The PDK used here is ASAP7 with modified .lib files: the timing, capacitance and power values were changed, while the .lef, .gds and wire RC files are unchanged. All results below are for the modified .lib, and differ from what the original PDK gives.

$ cat config.mk
export PLATFORM = asap7
export DESIGN_NAME = ex_stage
export DESIGN_NICKNAME = d
export VERILOG_FILES = /design/src/rtl/mips_pkg.sv /design/src/rtl/muldiv_unit.sv /design/src/rtl/ex_stage.sv
export SDC_FILE = /design/constraint.sdc
export NUM_CORES = 1
export LEC_CHECK = 0
export BUFFER_PORTS_ARGS = -buffer_cell BUFx2_ASAP7_75t_R
export CAP_MARGIN = 10
export CORE_ASPECT_RATIO = 0.9
export CORE_MARGIN = 1.2
export CORE_UTILIZATION = 64
export CORNER = TC
export DETAILED_ROUTE_END_ITERATION = 8
export PLACE_DENSITY = 0.89
export SYNTH_ARGS = -nofsm -noshare
export SYNTH_HDL_FRONTEND = slang
export SYNTH_SLANG_ARGS = --single-unit
export TC_NLDM_LIB_FILES = /design/modified/asap7sc7p5t_AO_RVT_TT_nldm_211120.lib /design/modified/asap7sc7p5t_INVBUF_RVT_TT_nldm_220122.lib /design/modified/asap7sc7p5t_OA_RVT_TT_nldm_211120.lib /design/modified/asap7sc7p5t_SIMPLE_RVT_TT_nldm_211120.lib /design/modified/asap7sc7p5t_SEQ_RVT_TT_nldm_220123.lib
export TNS_END_PERCENT = 5
$ cat constraint.sdc
# times in ps, capacitances in fF
create_clock -name clk -period 3330 [get_ports clk]
set_input_delay 499.5 -clock clk [delete_from_list [all_inputs] [get_ports clk]]
set_output_delay 499.5 -clock clk [all_outputs]
set_load 0.5 [all_outputs]
$ cat src/rtl/mips_pkg.sv
// Shared encodings for the MIPS R2000 execute stage: ALU op classes, R-type funct codes
// and the multiply/divide sequencer states.
package mips_pkg;

  localparam logic [1:0] ALU_ADD   = 2'b00;
  localparam logic [1:0] ALU_SUB   = 2'b01;
  localparam logic [1:0] ALU_RTYPE = 2'b10;
  localparam logic [1:0] ALU_RSVD  = 2'b11;

  localparam logic [5:0] F_SLL   = 6'h00;
  localparam logic [5:0] F_SRL   = 6'h02;
  localparam logic [5:0] F_SRA   = 6'h03;
  localparam logic [5:0] F_MFHI  = 6'h10;
  localparam logic [5:0] F_MFLO  = 6'h12;
  localparam logic [5:0] F_MULT  = 6'h18;
  localparam logic [5:0] F_MULTU = 6'h19;
  localparam logic [5:0] F_DIV   = 6'h1A;
  localparam logic [5:0] F_DIVU  = 6'h1B;
  localparam logic [5:0] F_ADD   = 6'h20;
  localparam logic [5:0] F_ADDU  = 6'h21;
  localparam logic [5:0] F_SUB   = 6'h22;
  localparam logic [5:0] F_SUBU  = 6'h23;
  localparam logic [5:0] F_AND   = 6'h24;
  localparam logic [5:0] F_OR    = 6'h25;
  localparam logic [5:0] F_XOR   = 6'h26;
  localparam logic [5:0] F_NOR   = 6'h27;
  localparam logic [5:0] F_SLT   = 6'h2A;
  localparam logic [5:0] F_SLTU  = 6'h2B;

  typedef enum logic [1:0] {IDLE, MUL, DIV, SIGN} md_state_t;

  // mult, multu, div, divu occupy funct 0x18..0x1B
  function automatic logic is_md_funct(input logic [5:0] f);
    return (f[5:2] == 4'b0110);
  endfunction

endpackage

$ cat src/rtl/muldiv_unit.sv
// Iterative HI/LO multiply/divide: operands are latched as magnitudes, one result bit is
// produced per cycle (shift-add or restoring division), then a single cycle fixes signs.
module muldiv_unit
  import mips_pkg::*;
#(
  parameter int MD_ITER = 32
) (
  input  logic        clk,
  input  logic        rst,
  input  logic        start,
  input  logic [1:0]  op,      // {div, unsigned}
  input  logic [31:0] a,
  input  logic [31:0] b,
  output logic        busy,
  output logic [31:0] hi,
  output logic [31:0] lo
);

  localparam int CNT_W = (MD_ITER > 1) ? $clog2(MD_ITER) : 1;

  md_state_t          state, state_nxt;
  logic [CNT_W-1:0]   cnt;
  logic [63:0]        acc;
  logic [31:0]        mag_a, mag_b;
  logic               a_neg, b_neg, is_div;

  logic               sgn_in;
  logic [31:0]        mag_a_in, mag_b_in;
  logic [32:0]        mul_sum, div_trial;
  logic [63:0]        mul_step, div_step, prod;
  logic [31:0]        quo, rem, hi_res, lo_res;

  assign sgn_in   = ~op[0];
  assign mag_a_in = (sgn_in & a[31]) ? -a : a;
  assign mag_b_in = (sgn_in & b[31]) ? -b : b;

  assign mul_sum  = {1'b0, acc[63:32]} + {1'b0, (acc[0] ? mag_b : 32'd0)};
  assign mul_step = {mul_sum, acc[31:1]};
  // Upper 33 bits of the shifted {remainder, dividend} pair against the divisor
  assign div_trial = acc[63:31] - {1'b0, mag_b};
  assign div_step  = div_trial[32] ? {acc[62:0], 1'b0} : {div_trial[31:0], acc[30:0], 1'b1};

  always_comb begin
    prod   = (a_neg ^ b_neg) ? -acc : acc;
    quo    = (a_neg ^ b_neg) ? -acc[31:0] : acc[31:0];
    rem    = a_neg ? -acc[63:32] : acc[63:32];
    hi_res = prod[63:32];
    lo_res = prod[31:0];
    if (is_div) begin
      hi_res = rem;
      // A zero divisor leaves the dividend magnitude as remainder; only LO needs forcing
      lo_res = (mag_b == 32'd0) ? 32'hFFFF_FFFF : quo;
    end
  end

  always_ff @(posedge clk) begin
    if (start) begin
      mag_a  <= mag_a_in;
      mag_b  <= mag_b_in;
      a_neg  <= sgn_in & a[31];
      b_neg  <= sgn_in & b[31];
      is_div <= op[1];
      acc    <= {32'd0, mag_a_in};
    end else if (state == MUL) begin
      acc <= mul_step;
    end else if (state == DIV) begin
      acc <= div_step;
    end
  end

  always_ff @(posedge clk or posedge rst) begin
    if (rst) begin
      state <= IDLE;
      cnt   <= '0;
      hi    <= '0;
      lo    <= '0;
    end else begin
      state <= state_nxt;
      if (start)
        cnt <= CNT_W'(MD_ITER - 1);
      else if (state == MUL || state == DIV)
        cnt <= cnt - CNT_W'(1);
      if (state == SIGN) begin
        hi <= hi_res;
        lo <= lo_res;
      end
    end
  end

  always_comb begin
    state_nxt = state;
    case (state)
      IDLE:     if (start) state_nxt = op[1] ? DIV : MUL;
      MUL, DIV: if (cnt == '0) state_nxt = SIGN;
      SIGN:     state_nxt = IDLE;
      default:  state_nxt = IDLE;
    endcase
  end

  assign busy = (state != IDLE);

endmodule

$ cat src/rtl/ex_stage.sv
// MIPS R2000 execute stage: ALU, branch-target adder, destination mux and EX/MEM register.
// Define MULDIV_EN to build the HI/LO multiply/divide unit and its stall interlock.
module ex_stage
  import mips_pkg::*;
#(
  parameter int MD_ITER = 32
) (
  input  logic        clk,
  input  logic        rst,
  input  logic        valid_EX,
  input  logic [1:0]  wb_EX,
  input  logic [2:0]  m_EX,
  input  logic [1:0]  alu_op,
  input  logic        alu_src,
  input  logic        reg_dst,
  input  logic [31:0] read_data1,
  input  logic [31:0] read_data2,
  input  logic [31:0] sign_ext_imm,
  input  logic [31:0] pc_plus4,
  input  logic [4:0]  rt,
  input  logic [4:0]  rd,
  output logic [1:0]  wb_MEM,
  output logic [2:0]  m,
  output logic        zero,
  output logic [31:0] address_MEM,
  output logic [31:0] write_data_mem,
  output logic [4:0]  reg_MEM,
  output logic [31:0] branch_target,
  output logic        stall
);

  logic signed [31:0] op_a, op_b;
  logic [5:0]         funct;
  logic [4:0]         shamt;
  logic               is_r;
  logic [31:0]        alu_result;
  logic [31:0]        bt_sum;
  logic [4:0]         dest;

  assign op_a   = $signed(read_data1);
  assign op_b   = alu_src ? $signed(sign_ext_imm) : $signed(read_data2);
  assign funct  = sign_ext_imm[5:0];
  assign shamt  = sign_ext_imm[10:6];
  assign is_r   = (alu_op == ALU_RTYPE);
  assign bt_sum = pc_plus4 + {sign_ext_imm[29:0], 2'b00};
  assign dest   = reg_dst ? rd : rt;

`ifdef MULDIV_EN
  logic        md_busy, md_start;
  logic [31:0] hi, lo;

  assign md_start = valid_EX & is_r & is_md_funct(funct) & ~md_busy;
  assign stall    = valid_EX & md_busy & is_r &
                    (is_md_funct(funct) | (funct == F_MFHI) | (funct == F_MFLO));

  muldiv_unit #(.MD_ITER(MD_ITER)) u_muldiv (
    .clk   (clk),
    .rst   (rst),
    .start (md_start),
    .op    (funct[1:0]),
    .a     (read_data1),
    .b     (read_data2),
    .busy  (md_busy),
    .hi    (hi),
    .lo    (lo)
  );
`else
  assign stall = 1'b0;
`endif

  always_comb begin
    alu_result = op_a + op_b;
    if (alu_op == ALU_SUB) begin
      alu_result = op_a - op_b;
    end else if (is_r) begin
      case (funct)
        F_ADD, F_ADDU: alu_result = op_a + op_b;
        F_SUB, F_SUBU: alu_result = op_a - op_b;
        F_AND:         alu_result = op_a & op_b;
        F_OR:          alu_result = op_a | op_b;
        F_XOR:         alu_result = op_a ^ op_b;
        F_NOR:         alu_result = ~(op_a | op_b);
        F_SLT:         alu_result = {31'd0, (op_a < op_b)};
        F_SLTU:        alu_result = {31'd0, ($unsigned(op_a) < $unsigned(op_b))};
        F_SLL:         alu_result = $unsigned(op_b) << shamt;
        F_SRL:         alu_result = $unsigned(op_b) >> shamt;
        F_SRA:         alu_result = op_b >>> shamt;
`ifdef MULDIV_EN
        F_MFHI:        alu_result = hi;
        F_MFLO:        alu_result = lo;
`endif
        default:       alu_result = 32'd0;
      endcase
    end
  end

  // EX -> MEM register boundary; a stalled or invalid slot carries no control
  always_ff @(posedge clk or posedge rst) begin
    if (rst) begin
      wb_MEM         <= '0;
      m              <= '0;
      zero           <= 1'b0;
      address_MEM    <= '0;
      write_data_mem <= '0;
      reg_MEM        <= '0;
      branch_target  <= '0;
    end else begin
      wb_MEM         <= (valid_EX && !stall) ? wb_EX : 2'b00;
      m              <= (valid_EX && !stall) ? m_EX  : 3'b000;
      zero           <= (alu_result == 32'd0);
      address_MEM    <= alu_result;
      write_data_mem <= read_data2;
      reg_MEM        <= dest;
      branch_target  <= bt_sum;
    end
  end

endmodule

$ cat asap7_excerpts/config.mk
# Excerpt of asap7/config.mk
# A value set with ?= is a default, which the design's own settings replace.
export DONT_USE_CELLS          = *x1p*_ASAP7* *xp*_ASAP7*
export DONT_USE_CELLS          += SDF* ICG*
export PLACE_DENSITY ?= 0.60
export MIN_ROUTING_LAYER       ?= M2
export MIN_CLK_ROUTING_LAYER   ?= M4
export MAX_ROUTING_LAYER       ?= M7
$ cat asap7_excerpts/tech.lef
# Excerpt of asap7/lef/asap7_tech_1x_201209.lef
LAYER M1
  TYPE ROUTING ;
  DIRECTION VERTICAL ;
  PITCH 0.036 ;
  WIDTH 0.018 ;
END M1
LAYER M2
  TYPE ROUTING ;
  DIRECTION HORIZONTAL ;
  WIDTH 0.018 ;
  PITCH 0.045 0.036 ;
END M2
LAYER M3
  TYPE ROUTING ;
  DIRECTION VERTICAL ;
  PITCH 0.036 ;
  WIDTH 0.018 ;
END M3
LAYER M4
  TYPE ROUTING ;
  DIRECTION HORIZONTAL ;
  PITCH 0.048 ;
  WIDTH 0.024 ;
END M4
LAYER M5
  TYPE ROUTING ;
  DIRECTION VERTICAL ;
  PITCH 0.048 ;
  WIDTH 0.024 ;
END M5
LAYER M6
  TYPE ROUTING ;
  DIRECTION HORIZONTAL ;
  PITCH 0.064 ;
  WIDTH 0.032 ;
END M6
LAYER M7
  TYPE ROUTING ;
  DIRECTION VERTICAL ;
  PITCH 0.064 ;
  WIDTH 0.032 ;
  TYPE ROUTING ;
  DIRECTION VERTICAL ;
END M7
# Excerpt of asap7/lef/asap7sc7p5t_28_R_1x_220121a.lef
SITE asap7sc7p5t
  CLASS CORE ;
  SIZE 0.054 BY 0.270 ;
END asap7sc7p5t
$ cat asap7_excerpts/setRC.tcl
# Excerpt of asap7/setRC.tcl
# Resistance in kohm and capacitance in fF, per um of wire. Final timing uses extracted values instead.
set_layer_rc -layer M2 -resistance 4.62311E-02 -capacitance 1.84542E-01
set_layer_rc -layer M3 -resistance 3.63251E-02 -capacitance 1.53955E-01
set_layer_rc -layer M4 -resistance 2.03083E-02 -capacitance 1.89434E-01
set_layer_rc -layer M5 -resistance 1.93005E-02 -capacitance 1.71593E-01
set_layer_rc -layer M6 -resistance 1.18619E-02 -capacitance 1.76146E-01
set_layer_rc -layer M7 -resistance 1.25311E-02 -capacitance 1.47030E-01
set_wire_rc -signal -resistance 3.23151E-02 -capacitance 1.73323E-01
set_wire_rc -clock -resistance 5.13971E-02 -capacitance 1.44549E-01
$ cat asap7_excerpts/modified/cells.lib
/* modified .lib: these are not the original PDK's values */
/* An excerpt, not the whole library; the values are the modified ones that the flow read. Cells:
   for some kinds of gate, the type with the most instances after synthesis (run 1). It also covers
   part of the worst setup path after synthesis (run 1). Some of that path's arcs have their delay
   table, with only the index points near the path's slews and loads. Of an arc's conditions, only
   those that set its delay on the path are kept. The other tables are samples, cut to their first
   index points. Units and nominal conditions, the same in each file, are given once. Everything
   else is left out. */
/* /design/modified/asap7sc7p5t_AO_RVT_TT_nldm_211120.lib (modified) */
library (asap7sc7p5t_AO_RVT_TT_nldm_211120) {
  delay_model : table_lookup;
  capacitive_load_unit (1,ff);
  leakage_power_unit : "1pW";
  time_unit : "1ps";
  voltage_unit : "1V";
  input_threshold_pct_fall : 50;
  input_threshold_pct_rise : 50;
  nom_voltage : 0.7;
  output_threshold_pct_fall : 50;
  output_threshold_pct_rise : 50;
  slew_lower_threshold_pct_fall : 10;
  slew_lower_threshold_pct_rise : 10;
  slew_upper_threshold_pct_fall : 90;
  slew_upper_threshold_pct_rise : 90;
  lu_table_template (delay_template_7x7_x1) {
    variable_1 : input_net_transition;
    variable_2 : total_output_net_capacitance;
  }
  cell (AO21x1_ASAP7_75t_R) {
    area : 0.08748;
    leakage_power () {
      value : 89.7864;
    }
    pin (Y) {
      direction : output;
      function : "(A1 * A2) + (B)";
      timing () {
        related_pin : "A1";
        timing_sense : positive_unate;
        timing_type : combinational;
        cell_fall (delay_template_7x7_x1) {
          index_1 ("5, 10, 20");
          index_2 ("0.72, 1.44");
          values ( \
            "29.9487, 34.5662", \
            "32.1761, 36.7995", \
            "37.1295, 41.7349" \
          );
        }
      }
    }
    pin (A1) {
      direction : input;
      capacitance : 0.733953;
    }
    pin (A2) {
      direction : input;
      capacitance : 0.752426;
    }
    pin (B) {
      direction : input;
      capacitance : 0.753373;
    }
  }
}
/* /design/modified/asap7sc7p5t_INVBUF_RVT_TT_nldm_220122.lib (modified) */
library (asap7sc7p5t_INVBUF_RVT_TT_nldm_211120) {
  lu_table_template (delay_template_7x7_x1) {
    variable_1 : input_net_transition;
    variable_2 : total_output_net_capacitance;
  }
  cell (BUFx12f_ASAP7_75t_R) {
    area : 0.26244;
    pin (Y) {
      direction : output;
      function : "A";
      timing () {
        related_pin : "A";
        timing_sense : positive_unate;
        timing_type : combinational;
        cell_fall (delay_template_7x7_x1) {
          index_1 ("5, 10, 20, 40");
          index_2 ("11.52, 23.04");
          values ( \
            "23.8254, 28.8655", \
            "26.225, 31.29", \
            "30.6953, 35.7252", \
            "38.4319, 43.6008" \
          );
        }
      }
    }
    pin (A) {
      direction : input;
      capacitance : 3.32689;
    }
  }
  cell (BUFx2_ASAP7_75t_R) {
    area : 0.0729;
    leakage_power () {
      value : 61.3917;
    }
    pin (Y) {
      direction : output;
      function : "A";
    }
    pin (A) {
      direction : input;
      capacitance : 0.758676;
    }
  }
  cell (INVx1_ASAP7_75t_R) {
    area : 0.04374;
    leakage_power () {
      value : 32.23;
    }
    pin (Y) {
      direction : output;
      function : "!A";
      timing () {
        related_pin : "A";
        timing_sense : negative_unate;
        timing_type : combinational;
        cell_rise (delay_template_7x7_x1) {
          index_1 ("5, 10");
          index_2 ("0.72, 1.44, 2.88");
          values ( \
            "7.80508, 11.1206, 17.6003", \
            "9.83028, 13.126, 19.5636" \
          );
        }
      }
    }
    pin (A) {
      direction : input;
      capacitance : 0.638526;
    }
  }
}
/* /design/modified/asap7sc7p5t_OA_RVT_TT_nldm_211120.lib (modified) */
library (asap7sc7p5t_OA_RVT_TT_nldm_211120) {
  lu_table_template (delay_template_7x7_x1) {
    variable_1 : input_net_transition;
    variable_2 : total_output_net_capacitance;
  }
  cell (OA211x2_ASAP7_75t_R) {
    area : 0.11664;
    leakage_power () {
      value : 88.7298;
    }
    pin (Y) {
      direction : output;
      function : "(A1 * B * C) + (A2 * B * C)";
    }
    pin (A1) {
      direction : input;
      capacitance : 0.614996;
    }
    pin (A2) {
      direction : input;
      capacitance : 0.651304;
    }
    pin (B) {
      direction : input;
      capacitance : 0.496203;
    }
    pin (C) {
      direction : input;
      capacitance : 0.509612;
    }
  }
  cell (OAI21x1_ASAP7_75t_R) {
    area : 0.11664;
    pin (Y) {
      direction : output;
      function : "(!A1 * !A2) + (!B)";
      timing () {
        related_pin : "B";
        timing_sense : negative_unate;
        timing_type : combinational;
        when : "(!A1 * A2)";
        cell_fall (delay_template_7x7_x1) {
          index_1 ("40, 80");
          index_2 ("2.88, 5.76, 11.52");
          values ( \
            "37.5938, 51.5768, 76.1669", \
            "49.4736, 67.7762, 96.162" \
          );
        }
      }
    }
    pin (A1) {
      direction : input;
      capacitance : 1.40162;
    }
    pin (A2) {
      direction : input;
      capacitance : 1.20015;
    }
    pin (B) {
      direction : input;
      capacitance : 1.57587;
    }
  }
}
/* /design/modified/asap7sc7p5t_SIMPLE_RVT_TT_nldm_211120.lib (modified) */
library (asap7sc7p5t_SIMPLE_RVT_TT_nldm_211120) {
  lu_table_template (delay_template_7x7_x1) {
    variable_1 : input_net_transition;
    variable_2 : total_output_net_capacitance;
  }
  power_lut_template (power_template_7x7_x1) {
    variable_1 : input_transition_time;
    variable_2 : total_output_net_capacitance;
  }
  cell (AND2x2_ASAP7_75t_R) {
    area : 0.08748;
    leakage_power () {
      value : 116.833;
    }
    pin (Y) {
      direction : output;
      function : "(A * B)";
    }
    pin (A) {
      direction : input;
      capacitance : 0.65249;
    }
    pin (B) {
      direction : input;
      capacitance : 0.710535;
    }
  }
  cell (AND3x1_ASAP7_75t_R) {
    area : 0.08748;
    pin (Y) {
      direction : output;
      function : "(A * B * C)";
      timing () {
        related_pin : "A";
        timing_sense : positive_unate;
        timing_type : combinational;
        cell_rise (delay_template_7x7_x1) {
          index_1 ("20, 40, 80");
          index_2 ("0.72, 1.44, 2.88");
          values ( \
            "37.2731, 42.5921, 51.8261", \
            "44.2413, 49.7201, 59.071", \
            "53.6636, 59.1534, 68.5809" \
          );
        }
      }
    }
    pin (A) {
      direction : input;
      capacitance : 0.796169;
    }
    pin (B) {
      direction : input;
      capacitance : 0.74657;
    }
    pin (C) {
      direction : input;
      capacitance : 0.745591;
    }
  }
  cell (MAJx2_ASAP7_75t_R) {
    area : 0.13122;
    leakage_power () {
      value : 149.447;
    }
    pin (Y) {
      direction : output;
      function : "(A * B) + (A * C) + (B * C)";
      timing () {
        related_pin : "A";
        timing_sense : positive_unate;
        timing_type : combinational;
        cell_rise (delay_template_7x7_x1) {
          index_1 ("5, 10, 20");
          index_2 ("1.44, 2.88, 5.76");
          values ( \
            "20.4981, 24.1354, 30.3113", \
            "21.8934, 25.5235, 31.6991", \
            "24.9531, 28.569, 34.7439" \
          );
        }
      }
    }
    pin (A) {
      direction : input;
      capacitance : 0.747022;
    }
    pin (B) {
      direction : input;
      capacitance : 1.40964;
    }
    pin (C) {
      direction : input;
      capacitance : 1.19876;
    }
  }
  cell (NAND2x1_ASAP7_75t_R) {
    area : 0.08748;
    leakage_power () {
      value : 52.9166;
    }
    pin (Y) {
      direction : output;
      function : "(!A) + (!B)";
      timing () {
        related_pin : "B";
        timing_sense : negative_unate;
        timing_type : combinational;
        cell_rise (delay_template_7x7_x1) {
          index_1 ("10, 20");
          index_2 ("2.88, 5.76, 11.52");
          values ( \
            "28.373, 45.5824, 79.5536", \
            "33.7507, 50.8841, 85.0593" \
          );
        }
      }
    }
    pin (A) {
      direction : input;
      capacitance : 1.22783;
    }
    pin (B) {
      direction : input;
      capacitance : 1.22801;
    }
  }
  cell (NOR2x1_ASAP7_75t_R) {
    area : 0.08748;
    leakage_power () {
      value : 45.9552;
    }
    pin (Y) {
      direction : output;
      function : "(!A * !B)";
      timing () {
        related_pin : "A";
        timing_sense : negative_unate;
        timing_type : combinational;
        cell_rise (delay_template_7x7_x1) {
          index_1 ("5, 10, 20");
          index_2 ("0.72, 1.44");
          values ( \
            "10.0658, 13.1087", \
            "11.6966, 14.7635", \
            "14.2857, 17.6984" \
          );
        }
      }
    }
    pin (A) {
      direction : input;
      capacitance : 1.51205;
    }
    pin (B) {
      direction : input;
      capacitance : 1.53594;
    }
  }
  cell (OR3x1_ASAP7_75t_R) {
    area : 0.08748;
    leakage_power () {
      value : 63.2234;
    }
    pin (Y) {
      direction : output;
      function : "(A) + (B) + (C)";
      timing () {
        related_pin : "C";
        timing_sense : positive_unate;
        timing_type : combinational;
        cell_fall (delay_template_7x7_x1) {
          index_1 ("20, 40");
          index_2 ("0.72, 1.44");
          values ( \
            "29.916, 33.3641", \
            "33.4564, 36.9385" \
          );
        }
      }
      internal_power () {
        related_pin : "C";
        rise_power (power_template_7x7_x1) {
          index_1 ("5, 10");
          index_2 ("0.72, 1.44");
          values ( \
            "0.0782447, 0.0815184", \
            "0.0753598, 0.0785727" \
          );
        }
      }
    }
    pin (A) {
      direction : input;
      capacitance : 0.910924;
    }
    pin (B) {
      direction : input;
      capacitance : 0.851715;
    }
    pin (C) {
      direction : input;
      capacitance : 0.852156;
    }
  }
  cell (TIEHIx1_ASAP7_75t_R) {
    area : 0.04374;
    leakage_power () {
      value : 0.587478;
    }
    pin (H) {
      direction : output;
      function : "1";
    }
  }
  cell (XNOR2x2_ASAP7_75t_R) {
    area : 0.16038;
    leakage_power () {
      value : 156.114;
    }
    pin (Y) {
      direction : output;
      function : "(A * B) + (!A * !B)";
      timing () {
        related_pin : "B";
        timing_sense : negative_unate;
        timing_type : combinational;
        when : "!A";
        cell_rise (delay_template_7x7_x1) {
          index_1 ("20, 40, 80");
          index_2 ("5.76, 11.52");
          values ( \
            "41.196, 52.517", \
            "46.0384, 57.3572", \
            "52.7085, 63.9922" \
          );
        }
      }
      internal_power () {
        related_pin : "B";
        when : "!A";
        rise_power (power_template_7x7_x1) {
          index_1 ("5, 10");
          index_2 ("1.44, 2.88");
          values ( \
            "0.401547, 0.407974", \
            "0.3983, 0.404461" \
          );
        }
      }
    }
    pin (A) {
      direction : input;
      capacitance : 1.22555;
    }
    pin (B) {
      direction : input;
      capacitance : 1.18484;
    }
  }
}
/* /design/modified/asap7sc7p5t_SEQ_RVT_TT_nldm_220123.lib (modified) */
library (asap7sc7p5t_SEQ_RVT_TT_nldm_220123) {
  lu_table_template (delay_template_7x7) {
    variable_1 : input_net_transition;
    variable_2 : total_output_net_capacitance;
  }
  power_lut_template (passive_power_template_7x1) {
    variable_1 : input_transition_time;
  }
  cell (DFFASRHQNx1_ASAP7_75t_R) {
    area : 0.37908;
    leakage_power () {
      value : 207.76;
    }
    pin (QN) {
      direction : output;
      function : "IQN";
      timing () {
        related_pin : "CLK";
        timing_sense : non_unate;
        timing_type : rising_edge;
        cell_rise (delay_template_7x7) {
          index_1 ("5, 10");
          index_2 ("0.72, 1.44, 2.88");
          values ( \
            "63.5946, 70.026, 80.602", \
            "65.7333, 72.1625, 82.7457" \
          );
        }
      }
    }
    pin (CLK) {
      direction : input;
      capacitance : 0.467528;
      internal_power () {
        when : "(!D * !RESETN * !SETN * !QN)";
        rise_power (passive_power_template_7x1) {
          index_1 ("5, 10");
          values ( \
            "0.237642, 0.235056" \
          );
        }
      }
    }
    pin (D) {
      direction : input;
      capacitance : 0.567296;
    }
    pin (RESETN) {
      direction : input;
      capacitance : 0.747188;
    }
    pin (SETN) {
      direction : input;
      capacitance : 1.09024;
    }
    ff (IQN,IQNN) {
      clear : "!SETN";
      clocked_on : "CLK";
      next_state : "!D";
      preset : "!RESETN";
    }
  }
}
(results with the modified .lib)
# After elaboration in Yosys (flattened, before gate mapping)
# Index checks and enable logic that the tools add are counted.
[word_totals] ff_bits=107 in_bits=150 out_inout_bits=108 elab_cells=44
[op_classes] add_sub_neg=3 magnitude_cmp=2 n_eq_ne=14 shifts=3 mux=7 bitwise=4 reduce_logical=4
[op_table] operator="$pmux W32 S11" n=1
[op_table] operator="$mux W32" n=3
[op_table] operator="$add A32 B32 Y32" n=2
[op_table] operator="$lt A32 B32 Y1" n=2
[op_table] operator="$eq A6 B6 Y1 const B" n=10
[op_table] operator="$and A32 B32 Y32" n=1
[op_table] operator="$logic_not A32 Y1" n=1
[op_table] operator="$not A32 Y32" n=1
[op_table] operator="$or A32 B32 Y32" n=1
[op_table] operator="$shl A32 B5 Y32" n=1
[op_table] operator="$shr A32 B5 Y32" n=1
[op_table] operator="$sshr A32 B5 Y32" n=1
[op_table] operator="$sub A32 B32 Y32" n=1
[op_table] operator="$xor A32 B32 Y32" n=1
[op_table] operator="$eq A6 B2 Y1 const B" n=2
[op_table] operator="$logic_not A6 Y1" n=1
[op_table] operator="$mux W5" n=1
[op_table] operator="$reduce_or A2 Y1" n=2
[op_table] operator="$mux W3" n=1
[op_table] operator="$eq A2 B1 Y1 const B" n=1
[op_table] operator="$eq A2 B2 Y1 const B" n=1
[op_table] operator="$mux W2" n=1

# Depth between registers and ports, before layout
# Gate-level depths: netlist (run 1).
[depth] word_depth=7 depth_mapped=26 depth_no_buf=24

# Worst setup path after synthesis (run 1)
# No wires, ideal clock.
[synth_path] path_kind="input -> register" startpoint="input port alu_src" endpoint="register zero" setup_time_ps=30.2 arrival_time_ps=1611.2 t_required_ps=3299.8 path_slack_ps=1688.6 stages=26 n_path_buf=2 cell_sequence="BUFx12f > BUFx12f > NAND2x1 > OAI21x1 > XNOR2x2 > AND4x1 > AND3x1 > AO21x1 > AO211x2 > AO221x1 > AO21x1 > AOI21x1 > INVx1 > FAx1 > AO21x1 > AO21x1 > AO221x1 > OR3x1 > AO221x1 > OAI21x1 > AND5x1 > AND3x1 > AND4x1 > AND4x1 > AND5x1 > AND3x2"
[synth_between] elab_chain_cells=7 elab_cells_between_ends=16 classes_between="add/sub (2); order compare (2); shift (3); mux (4); bitwise (4); reduce/logical (1)"
[synth_lines] item="start, declared" line_no="ex_stage.sv:14" rtl="input logic alu_src,"
[synth_lines] item="$mux W32 (*)" line_no="ex_stage.sv:41" rtl="assign op_b = alu_src ? $signed(sign_ext_imm) : $signed(read_data2);"
[synth_lines] item="branches (longest 4 deep; another with $sub A32 B32 Y32)"
[synth_lines] item="$mux W32 (*)" line_no="ex_stage.sv:73" rtl="if (alu_op == ALU_SUB) begin"
[synth_lines] item="$logic_not A32 Y1 (*)" line_no="ex_stage.sv:110" rtl="zero <= (alu_result == 32'd0);"
[synth_lines] item="end signal, assigned" line_no="ex_stage.sv:110"
[synth_lines] item="end, declared" line_no="ex_stage.sv:24" rtl="output logic zero,"
# Mark *: on every way between the ends.

# Worst setup path in the final report (run 1)
# Ends and elaborated chain as after synthesis.

# The excerpt's cells in the synthesized netlist (run 1)
[synth_cell_usage] cell_type="INVx1" n=219 area_um2=9.579
[synth_cell_usage] cell_type="OR3x1" n=203 area_um2=17.758
[synth_cell_usage] cell_type="AO21x1" n=162 area_um2=14.172
[synth_cell_usage] cell_type="AND2x2" n=157 area_um2=13.734
[synth_cell_usage] cell_type="OA211x2" n=152 area_um2=17.729
[synth_cell_usage] cell_type="XNOR2x2" n=113 area_um2=18.123
[synth_cell_usage] cell_type="BUFx2" n=113 area_um2=8.238
[synth_cell_usage] cell_type="MAJx2" n=112 area_um2=14.697
[synth_cell_usage] cell_type="DFFASRHQNx1" n=107 area_um2=40.562
[synth_cell_usage] cell_type="AND3x1" n=90 area_um2=7.873
[synth_cell_usage] cell_type="NAND2x1" n=72 area_um2=6.299
[synth_cell_usage] cell_type="OAI21x1" n=57 area_um2=6.648
[synth_cell_usage] cell_type="NOR2x1" n=50 area_um2=4.374
[synth_cell_usage] cell_type="BUFx12f" n=5 area_um2=1.312
[synth_cell_usage] cell_type="TIEHIx1" n=1 area_um2=0.044
[synth_cell_usage] cell_type="other types (32)" n=420 area_um2=52.663
[synth_cell_usage] cell_type="all cells" n=2033 area_um2=233.805

# Slew, load and delay along the worst setup path after synthesis (run 1)
# No wires, ideal clock.
[synth_path_start] path_kind="input -> register" input_arrival_ps=499.5
[synth_path_arcs] cell_type="BUFx12f" arc="A to Y" edges="fall to fall" input_slew_ps=0.0 load_cap_fF=21.17 cell_delay_ps=25.6 out_arrival_ps=525.1
[synth_path_arcs] cell_type="BUFx12f" arc="A to Y" edges="fall to fall" input_slew_ps=23.4 load_cap_fF=12.72 cell_delay_ps=32.6 out_arrival_ps=557.7
[synth_path_arcs] cell_type="NAND2x1" arc="B to Y" edges="fall to rise" input_slew_ps=16.9 load_cap_fF=3.29 cell_delay_ps=34.5 out_arrival_ps=592.2
[synth_path_arcs] cell_type="OAI21x1" arc="B to Y" edges="rise to fall" input_slew_ps=52.9 load_cap_fF=5.22 cell_delay_ps=53.9 out_arrival_ps=646.1
[synth_path_arcs] cell_type="XNOR2x2" arc="B to Y" edges="fall to rise" input_slew_ps=67.6 load_cap_fF=6.34 cell_delay_ps=51.8 out_arrival_ps=697.9
[synth_path_arcs] cell_type="AND4x1" arc="B to Y" edges="rise to rise" input_slew_ps=33.8 load_cap_fF=2.32 cell_delay_ps=61.1 out_arrival_ps=759.0
[synth_path_arcs] cell_type="AND3x1" arc="A to Y" edges="rise to rise" input_slew_ps=40.9 load_cap_fF=0.75 cell_delay_ps=44.6 out_arrival_ps=803.6
[synth_path_arcs] cell_type="AO21x1" arc="B to Y" edges="rise to rise" input_slew_ps=19.8 load_cap_fF=1.06 cell_delay_ps=30.2 out_arrival_ps=833.9
[synth_path_arcs] cell_type="AO211x2" arc="B to Y" edges="rise to rise" input_slew_ps=22.1 load_cap_fF=1.87 cell_delay_ps=45.1 out_arrival_ps=879.0
[synth_path_arcs] cell_type="AO221x1" arc="B1 to Y" edges="rise to rise" input_slew_ps=23.2 load_cap_fF=1.94 cell_delay_ps=52.5 out_arrival_ps=931.5
[synth_path_arcs] cell_type="AO21x1" arc="A2 to Y" edges="rise to rise" input_slew_ps=36.1 load_cap_fF=3.40 cell_delay_ps=54.8 out_arrival_ps=986.3
[synth_path_arcs] cell_type="AOI21x1" arc="A1 to Y" edges="rise to fall" input_slew_ps=51.7 load_cap_fF=3.13 cell_delay_ps=42.8 out_arrival_ps=1029.1
[synth_path_arcs] cell_type="[2 not listed]"
[synth_path_arcs] cell_type="AO21x1" arc="A2 to Y" edges="fall to fall" input_slew_ps=33.6 load_cap_fF=0.72 cell_delay_ps=40.6 out_arrival_ps=1126.6
[synth_path_arcs] cell_type="AO21x1" arc="A1 to Y" edges="fall to fall" input_slew_ps=16.3 load_cap_fF=0.64 cell_delay_ps=34.8 out_arrival_ps=1161.4
[synth_path_arcs] cell_type="AO221x1" arc="C to Y" edges="fall to fall" input_slew_ps=15.4 load_cap_fF=0.85 cell_delay_ps=49.5 out_arrival_ps=1210.9
[synth_path_arcs] cell_type="OR3x1" arc="C to Y" edges="fall to fall" input_slew_ps=20.1 load_cap_fF=0.64 cell_delay_ps=29.5 out_arrival_ps=1240.4
[synth_path_arcs] cell_type="AO221x1" arc="C to Y" edges="fall to fall" input_slew_ps=11.0 load_cap_fF=1.58 cell_delay_ps=53.2 out_arrival_ps=1293.6
[synth_path_arcs] cell_type="OAI21x1" arc="B to Y" edges="fall to rise" input_slew_ps=27.3 load_cap_fF=1.27 cell_delay_ps=19.9 out_arrival_ps=1313.4
[synth_path_arcs] cell_type="AND5x1" arc="D to Y" edges="rise to rise" input_slew_ps=41.3 load_cap_fF=0.75 cell_delay_ps=65.5 out_arrival_ps=1378.9
[synth_path_arcs] cell_type="AND3x1" arc="C to Y" edges="rise to rise" input_slew_ps=24.8 load_cap_fF=0.74 cell_delay_ps=38.4 out_arrival_ps=1417.3
[synth_path_arcs] cell_type="AND4x1" arc="C to Y" edges="rise to rise" input_slew_ps=20.1 load_cap_fF=0.74 cell_delay_ps=45.9 out_arrival_ps=1463.2
[synth_path_arcs] cell_type="AND4x1" arc="C to Y" edges="rise to rise" input_slew_ps=22.5 load_cap_fF=0.63 cell_delay_ps=45.6 out_arrival_ps=1508.8
[synth_path_arcs] cell_type="AND5x1" arc="C to Y" edges="rise to rise" input_slew_ps=21.0 load_cap_fF=0.74 cell_delay_ps=59.7 out_arrival_ps=1568.5
[synth_path_arcs] cell_type="AND3x2" arc="B to Y" edges="rise to rise" input_slew_ps=24.4 load_cap_fF=0.57 cell_delay_ps=42.6 out_arrival_ps=1611.2
[synth_capture] arrival_time_ps=1611.2 t_required_ps=3299.8 path_slack_ps=1688.6

(results with the modified .lib)
==> results.json, run 1 <==
{
  "grt_pass1_vias": 18470,
  "cts_inserted_buffers": 9,
  "worstPathRequired_ps": 3414,
  "grt_overflow_total": 0,
  "root_buffer": "BUFx4",
  "diodes": 0,
  "gp_congestion": 0.7121,
  "synth_ff_type": "DFFASRHQNx1",
  "grt_usage_pct": 17.01,
  "cp-startpoint": "alu_src",
  "drcViolationCount": 0,
  "cp_data_arrival_time_ps": 1991,
  "wire_per_inst_um": 2.811,
  "p_clk_share_pct": 14.9,
  "grt_first_pass_wirelength_um": 10080,
  "io_buffers": 256,
  "slew_headroom_pct": 2.394,
  "ctsResizeCount": 0,
  "chipWidth_um": 22.55,
  "finalWorstSetupSlack_ps": 1422,
  "min_path_type": "primary input to register",
  "slew_violations": 0,
  "grt_max_degree": 96,
  "postCtsSetupBuffers": 0,
  "final.period_utilization_pct": 57.29,
  "ys_async_sr_fraction_pct": 100.0,
  "drtIter0Drc": 812,
  "status": "completed",
  "fin_nets": 2452,
  "synth_seq_area_share_pct": 17.35,
  "worstSetupPathType": "primary input to register",
  "dr_wl_m4_um": 1230,
  "htreeDepth": 3,
  "syn_inst": 2033,
  "tritoncts": "built",
  "holdBufCountCts": 0,
  "combPwrFrac_pct": 65.0,
  "placed_cell_area_sq_um": 252.1,
  "max-vdd-ir-drop_uv": 352.2,
  "yosysUniqueCellTypes": 47,
  "total_power_uw": 179.4,
  "drive_above_1_share_pct": 46.98,
  "holdWs_ps": 382.9,
  "final_common_cell": "BUFx2",
  "p_per_area_mw_per_mm2": 703.7,
  "ys_seq_elements": 107,
  "area.growth.synth_to_final_pct": 9.011,
  "initial_core_util_pct": 65.31,
  "num_vias": 21490,
  "synth.area.top_cells": "DFFASRHQNx1, XNOR2x2, OR3x1",
  "viasPerCell": 8.834,
  "drtPass1Iterations": 4,
  "ant_nets": 0,
  "synth_top_area_cell": "DFFASRHQNx1",
  "worst_slew_pin_slew_ps": 312.3,
  "fill_cells": 1967,
  "yosysTopAreaCellShare_pct": 17.35,
  "avgSynthCellArea_sq_um": 0.1150,
  "cts_buffer_depth": 2,
  "cts_sinks": 107,
  "final_cell_area_sq_um": 254.9,
  "setup_viol": 0,
  "min_period_ps": 1908,
  "dp_hpwl_um": 5480,
  "crit_path_start_kind": "primary input",
  "p_switching_uw": 81.40,
  "power.internal_uw": 97.85,
  "dieHeight_um": 20.53,
  "crit_fanout": 95,
  "p_leak_uw": 0.1203,
  "finalHoldViolCount": 0,
  "p_sw_share_pct": 45.38,
  "max_freq_ghz": 0.5242,
  "coreArea_sq_um": 358.0,
  "place_ws_ps": 1373,
  "core.rowCount": 66,
  "wl_m3_um": 3205,
  "syn_area_sq_um": 233.8,
  "drt_wl_total_um": 6840,
  "fin_tns_setup_ps": 0,
  "crit_path_end": "zero",
  "die-area_sq_um": 462.9,
  "p_seq_share_pct": 20.1,
  "clkTransAtPathRegs_ps": 48,
  "rsz0062_at_grt": "false",
  "final_cell_mix": "BUFx2, INVx1, OR3x1",
  "cp-end-kind": "register",
  "maxCapViolCount": 0,
  "design.portCount": 258,
  "ys_warn_count": 1,
  "wl_m2_um": 1913
}
==> cells by family after synthesis <==
group                      share of synthesized area [%]
and+or+nand+nor                                    26.44
AOI/OAI and AO/OA                                  30.34
buffers and inverters                              8.737
xor gates and xnor gates                           10.29
adders and majority gates                          6.810
DFF                                                17.35
other                                            0.03742
==> state kept, by name, indices dropped and copies added, names as in the netlist <==
signal	count
address_MEM	32
branch_target	32
write_data_mem	32
reg_MEM	5
m	3
wb_MEM	2
zero	1
==> critical path, cell delays in order <==
cell and delay, ps:
BUFx6f 38, BUFx6f 98, NAND2x1 114, OAI21x1 85
XNOR2x2 59, AND4x1 62, AND3x1 46, AO21x1 31
AO211x2 49, AO221x1 57, AO21x1 61, AOI21x1 48
INVx1 35, FAx1 26, AO21x1 58, AO21x1 45
AO221x1 51, OR3x1 30, AO221x1 55, OAI21x1 27
AND5x1 71, AND3x1 41, AND4x1 57, AND4x1 53
AND5x1 62, AND3x2 43
==> cell usage after synthesis, drive strengths merged (19+ instances only) <==
cell type	number
OR3	203
OA22	22
AO221	21
OA211	152
OR4	19
AO21	162
BUF	129
INV	220
OA21	112
AOI21	25
NAND2	76
AND4	21
AND2	157
OR2	54
NOR2	50
MAJ	112
AND3	91
XNOR2	113
XOR2	37
DFFASRHQN	107
OAI21	57
==> how the worst min path moves through the flow <==
stage | cells past startpoint | slack [ps] | endpoint | from
after floorplan | 0 | 487 | branch_target[0] | pc_plus4[0]
after global routing | 1 | 376 | branch_target[0] | pc_plus4[0]
final | 1 | 383 | branch_target[1] | pc_plus4[1]
after CTS | 1 | 380 | branch_target[0] | pc_plus4[0]
after global placement | 1 | 507 | branch_target[1] | pc_plus4[1]
after detailed placement | 1 | 508 | branch_target[0] | pc_plus4[0]
==> cell type report <==
class	count	area, sq um	share of cell area (%)
inverter	220	9.754	3.827
clock buffer	10	1.239	0.4862
sequential	107	40.56	15.91
tie	108	4.724	1.853
tap	132	3.849	1.510
timing repair buffer	275	20.51	8.049
multi-input combinational	1575	172.7	67.77
clock inverter	6	1.502	0.5892
==> through the flow <==
step / std cells / utilization, %
finish: 2433 / 71.20
global route: 2433 / 71.20
CTS: 2433 / 71.20
detailed placement: 2417 / 70.43
global placement: 2417 / 70.43
floorplan: 2139 / -
==> per-layer routing <==
metal | up-vias | share of wire [%] | global-route usage [%]
M1 | 7615 | - | -
M2 | 11070 | 28 | 36.55
M3 | 2373 | 47 | 33.31
M4 | 408 | 18 | 6.296
M5 | 24 | 6.8 | 7.029
M6 | 2 | 0.31 | 0.08143
M7 | - | 0.044 | 0.08439
==> power groups by stage <==
| stage | logic (uW) | clock network, uW | registers, uW |
|---|---|---|---|
| global route | 120 | 28.3 | 36.3 |
| CTS | 115 | 27.0 | 36.1 |
| global placement | 114 | 0 | 37.0 |
| floorplan | 92.5 | 0 | 37.0 |
| detailed placement | 115 | 0 | 37.1 |
| finish | 117 | 26.7 | 36.0 |
Power figures use the tool's default switching activity.
==> inputs of run 2 (changes only) <==
--- a/config.mk
+++ b/config.mk
@@ -9,10 +9,10 @@
 export CAP_MARGIN = 10
 export CORE_ASPECT_RATIO = 0.9
 export CORE_MARGIN = 1.2
-export CORE_UTILIZATION = 64
+export CORE_UTILIZATION = 54
 export CORNER = TC
 export DETAILED_ROUTE_END_ITERATION = 8
-export PLACE_DENSITY = 0.89
+export PLACE_DENSITY = 0.8
 export SYNTH_ARGS = -nofsm -noshare
 export SYNTH_HDL_FRONTEND = slang
 export SYNTH_SLANG_ARGS = --single-unit
==> constraint.sdc (replaced) <==
# times in ps, capacitances in fF
create_clock -name clk -period 1673 [get_ports clk]
set_input_delay 250.95 -clock clk [delete_from_list [all_inputs] [get_ports clk]]
set_output_delay 250.95 -clock clk [all_outputs]
set_load 0.5 [all_outputs]
(results with the modified .lib)
==> run 2 against run 1 <==
  * Combinational power grew 100%
  * Sequential share of layout area shrank 0.12 points
  * Flip-flop and latch count is the same
  * Largest power group unchanged
==> results.json, run 2 (synthesis gave the netlist of run 1 again) <==
{
  "drtIter0Drc": 650,
  "final_common_cell": "BUFx2",
  "diodes": 0,
  "p_per_area_mw_per_mm2": 1455,
  "crit_path_start_kind": "primary input",
  "design.portCount": 258,
  "cp-end-kind": "register",
  "ant_nets": 0,
  "viasPerCell": 8.767,
  "worstHoldPathCells": 1,
  "fin_nets": 2455,
  "dp_cells": 2432,
  "worstPathRequired_ps": 1738,
  "fin_tns_setup_ps": 0,
  "cts_sinks": 107,
  "cpLargestDelayFamily": "simple AND/OR/NAND/NOR gates",
  "top_regs": "address_MEM (32), branch_target (32), write_data_mem (32)",
  "holdWs_ps": 158.0,
  "max_freq_ghz": 0.6692,
  "io_buffers": 256,
  "dieHeight_um": 22.14,
  "wire_per_inst_um": 2.932,
  "status": "completed",
  "wl_m2_um": 2162,
  "drcViolationCount": 0,
  "worst_slew_pin_slew_ps": 261.4,
  "num_vias": 21460,
  "postCtsSetupBuffers": 0,
  "final_cell_mix": "BUFx2, INVx1, OR3x1",
  "drt_wl_total_um": 7178,
  "grt_overflow_total": 0,
  "die-area_sq_um": 538.7,
  "min_from": "pc_plus4[0]",
  "critPathBufInv": 4,
  "coreArea_sq_um": 425.2,
  "drive_above_1_share_pct": 47.05,
  "ctsResizeCount": 0,
  "grt_pass1_vias": 18250,
  "drtPass1Iterations": 4,
  "initial_core_util_pct": 54.99,
  "p_leak_uw": 0.1214,
  "min_period_ps": 1494,
  "final-instance-count-excl-fill": 2448,
  "dp_hpwl_um": 5787,
  "worstSetupPathType": "primary input to register",
  "crit_fanout": 50,
  "slew_violations": 0,
  "htreeDepth": 3,
  "root_buffer": "BUFx8",
  "clkTransAtPathRegs_ps": 31,
  "ff_latch_area_sq_um": 40.56,
  "max-vdd-ir-drop_uv": 980.5,
  "cts_buffer_depth": 2,
  "core.rowCount": 72,
  "finalHoldViolCount": 0,
  "gp_congestion": 0.6997,
  "chipWidth_um": 24.33,
  "setup_viol": 0,
  "maxCapViolCount": 0,
  "hold_end": "branch_target[0]",
  "dr_wl_m4_um": 1194,
  "cp_data_arrival_time_ps": 1559,
  "slew_headroom_pct": 18.32,
  "tritoncts": "built",
  "fill_cells": 2385,
  "final.period_utilization_pct": 89.32,
  "slowest_stage": "NAND2x1",
  "max_stage_delay_ps": 102,
  "holdBufCountCts": 0,
  "wl_m3_um": 3422,
  "area.growth.synth_to_final_pct": 9.809,
  "grt_first_pass_wirelength_um": 10340,
  "rsz0062_at_grt": "false",
  "multiInputGateArea_sq_um": 172.7,
  "min_path_type": "primary input to register",
  "cts_inserted_buffers": 9,
  "grt_usage_pct": 15.38,
  "grt_max_degree": 79
}
-- run 2: cell types whose count changed in the layout (fill, tap and decap cells not counted), sizes merged --
cell	delta
BUF	+3
-- run 2: power breakdown --
part           switching (uW)  internal, uW
sequential               3.38          68.5
combinational             128           106
clock                    35.1          33.0
-- run 2: final cells by class --
class,instances,area share (%)
clock buffers,10,0.7383
clock inverters,6,0.6360
inverters,220,3.799
multi-input cells,1575,67.28
flip-flops and latches,107,15.80
well taps,144,1.636
tie cells,108,1.840
repair buffers,278,8.274
-- run 2: stage by stage --
stage	area [sq um]	worst slack [ps]	utilization, %	power (uW)
floorplan	238.4	280.2	-	257.6
global placement	253.2	122.0	59.56	302.2
detailed placement	253.2	106.1	59.56	304.2
CTS	256.7	203.0	60.39	371.8
global route	256.7	162.3	60.39	384.1
finish	256.7	178.6	60.39	373.7
-- run 2: layer usage --
| layer | GRT usage [%] | share of wire (%) | vias up |
|---|---|---|---|
| M7 | 0.1262 | 0.15 | - |
| M6 | 0 | 0.25 | 4 |
| M5 | 4.493 | 5.1 | 22 |
| M4 | 6.659 | 17 | 349 |
| M3 | 31.27 | 48 | 2255 |
| M2 | 32.51 | 30 | 11210 |
| M1 | - | - | 7619 |
-- run 2: how the worst max path moves through the flow --
stage                 to  cells past startpoint     from  slack (ps)
global placement    zero                     25  alu_src         122
global route        zero                     25  alu_src         162
detailed placement  zero                     25  alu_src         106
finish              zero                     25  alu_src         179
floorplan           zero                     26  alu_src         280
CTS                 zero                     25  alu_src         203
==> inputs of run 3 (changes only) <==
--- a/config.mk
+++ b/config.mk
@@ -9,10 +9,10 @@
 export CAP_MARGIN = 10
 export CORE_ASPECT_RATIO = 0.9
 export CORE_MARGIN = 1.2
-export CORE_UTILIZATION = 54
+export CORE_UTILIZATION = 60
 export CORNER = TC
 export DETAILED_ROUTE_END_ITERATION = 8
-export PLACE_DENSITY = 0.8
+export PLACE_DENSITY = 0.84
 export SYNTH_ARGS = -nofsm -noshare
 export SYNTH_HDL_FRONTEND = slang
 export SYNTH_SLANG_ARGS = --single-unit
==> constraint.sdc (replaced) <==
# times in ps, capacitances in fF
create_clock -name clk -period 1520 [get_ports clk]
set_input_delay 228 -clock clk [delete_from_list [all_inputs] [get_ports clk]]
set_output_delay 228 -clock clk [all_outputs]
set_load 0.5 [all_outputs]
(results with the modified .lib)
==> run 3 against run 2 <==
  * Setup slack worse by 69 ps
  * Global-route usage is 1.2 points higher
  * Power rose by 4.0%
  * Flip-flop and latch count stayed put
  * Clock power decreased by 26%
  * Die area is 9.0% lower
  * Critical endpoint unchanged
==> results.json, run 3 (synthesis gave the netlist of run 1 again) <==
{
  "status": "completed",
  "grt_max_degree": 78,
  "finalHoldViolCount": 0,
  "ctsResizeCount": 0,
  "root_buffer": "BUFx4",
  "grt_usage_pct": 16.58,
  "p_leak_uw": 0.1214,
  "p_per_area_mw_per_mm2": 1512,
  "maxCapViolCount": 0,
  "grt_pass1_vias": 18600,
  "area.growth.synth_to_final_pct": 9.890,
  "setup_viol": 0,
  "core.rowCount": 68,
  "drcViolationCount": 0,
  "coreArea_sq_um": 380.7,
  "worstSetupPathType": "primary input to register",
  "htreeDepth": 3,
  "worst_slew_pin_slew_ps": 299.2,
  "drt_wl_total_um": 7022,
  "drtIter0Drc": 611,
  "final.period_utilization_pct": 92.77,
  "clkTransAtPathRegs_ps": 47,
  "cts_inserted_buffers": 9,
  "final_cell_mix": "BUFx2, INVx1, OR3x1",
  "wire_per_inst_um": 2.854,
  "min_period_ps": 1410,
  "fin_tns_setup_ps": 0,
  "chipWidth_um": 23.21,
  "viasPerCell": 8.825,
  "tritoncts": "built",
  "holdBufCountCts": 0,
  "grt_first_pass_wirelength_um": 10290,
  "rsz0062_at_grt": "false",
  "cp-end-kind": "register",
  "dieHeight_um": 21.13,
  "design.portCount": 258,
  "min_path_type": "primary input to register",
  "top_regs": "address_MEM (32), branch_target (32), write_data_mem (32)",
  "placed_cell_area_sq_um": 254.7,
  "crit_path_start_kind": "primary input",
  "initial_core_util_pct": 61.41,
  "crit_fanout": 36,
  "cts_sinks": 107,
  "fin_nets": 2475,
  "gp_congestion": 0.7041,
  "max_freq_ghz": 0.7091,
  "postCtsSetupBuffers": 0,
  "grt_overflow_total": 0,
  "die-area_sq_um": 490.3,
  "ant_nets": 0,
  "max-vdd-ir-drop_uv": 748.6,
  "num_vias": 21710,
  "cts_buffer_depth": 2,
  "slew_violations": 0,
  "diodes": 0,
  "final_common_cell": "BUFx2",
  "dp_hpwl_um": 5660,
  "cp_data_arrival_time_ps": 1495,
  "drtPass1Iterations": 4,
  "io_buffers": 256,
  "slew_headroom_pct": 6.493,
  "final_cell_area_sq_um": 256.9,
  "drive_above_1_share_pct": 47.46,
  "worstPathRequired_ps": 1605
}
==> run 3: cell types whose count changed in the layout (fill, tap and decap cells not counted), sizes merged <==
cell | previous run | this run
BUF | 288 | 307
INV | 222 | 224
CKINVDC | 4 | 3
==> run 3: final cells by class <==
class | instances | area [sq um]
multi-input cells | 1575 | 172.7
fillers | 2165 | 123.8
flip-flops and latches | 107 | 40.56
repair buffers | 298 | 22.93
inverters | 220 | 9.754
tie cells | 108 | 4.724
well taps | 136 | 3.966
clock inverters | 7 | 1.341
clock buffers | 9 | 0.9185
==> run 3: final timing paths <==
path | from | endpoint | slack [ps] | depth (start not counted)
worst min-delay path | pc_plus4[1] | branch_target[1] | 110 | 1
min in group asynchronous | rst | branch_target[23] | 149 | 2
max in group asynchronous | rst | write_data_mem[5] | 1185 | 3
worst max-delay path | alu_src | zero | 110 | 25
==> run 3: worst max-delay path, cell delays in order <==
cell and delay (ps):
BUFx6f 36, BUFx3 60, BUFx3 70, NAND2x1 81, OA21x2 64, XNOR2x2 59, NOR2x1 23, AND2x2 35
AO221x1 49, AO21x1 59, AOI21x1 45, INVx1 34, FAx1 25, AO21x1 57, AO21x1 44, AO221x1 52
OR3x1 31, AO221x1 55, OAI21x1 27, AND5x1 73, AND3x1 42, AND4x1 54, AND4x1 49, AND5x1 61
AND3x2 43
==> run 3: through the flow <==
stage	hold slack (ps)	util [%]	setup WS, ps	cells	power, uW
6_report	109.6	67.49	109.8	2460	388.5
5_1_grt	100.2	67.49	100.2	2460	399.9
4_1_cts	106.3	67.49	139.4	2460	385.9
3_5_place_dp	235.8	66.89	25.77	2444	336.4
3_3_place_gp	235.7	66.89	38.27	2444	334.1
2_1_floorplan	215.1	-	150.1	2139	283.6
==> run 3: metal layers <==
| layer | up-vias | track usage, % | part of all wire [%] | wire length [um] |
|---|---|---|---|---|
| M7 | - | 0 | 0 | 0 |
| M6 | 0 | 0 | 0.24 | 17 |
| M5 | 27 | 5.749 | 5.9 | 412 |
| M4 | 408 | 7.377 | 18 | 1254 |
| M3 | 2337 | 33.18 | 48 | 3338 |
| M2 | 11280 | 34.71 | 28 | 2000 |
| M1 | 7659 | - | - | - |
==> run 3: power by group <==
part	total, uW	internal (uW)	switching, uW
Combinational	259	118	141
Clock	50.2	17.3	32.9
Sequential	79.0	75.2	3.86
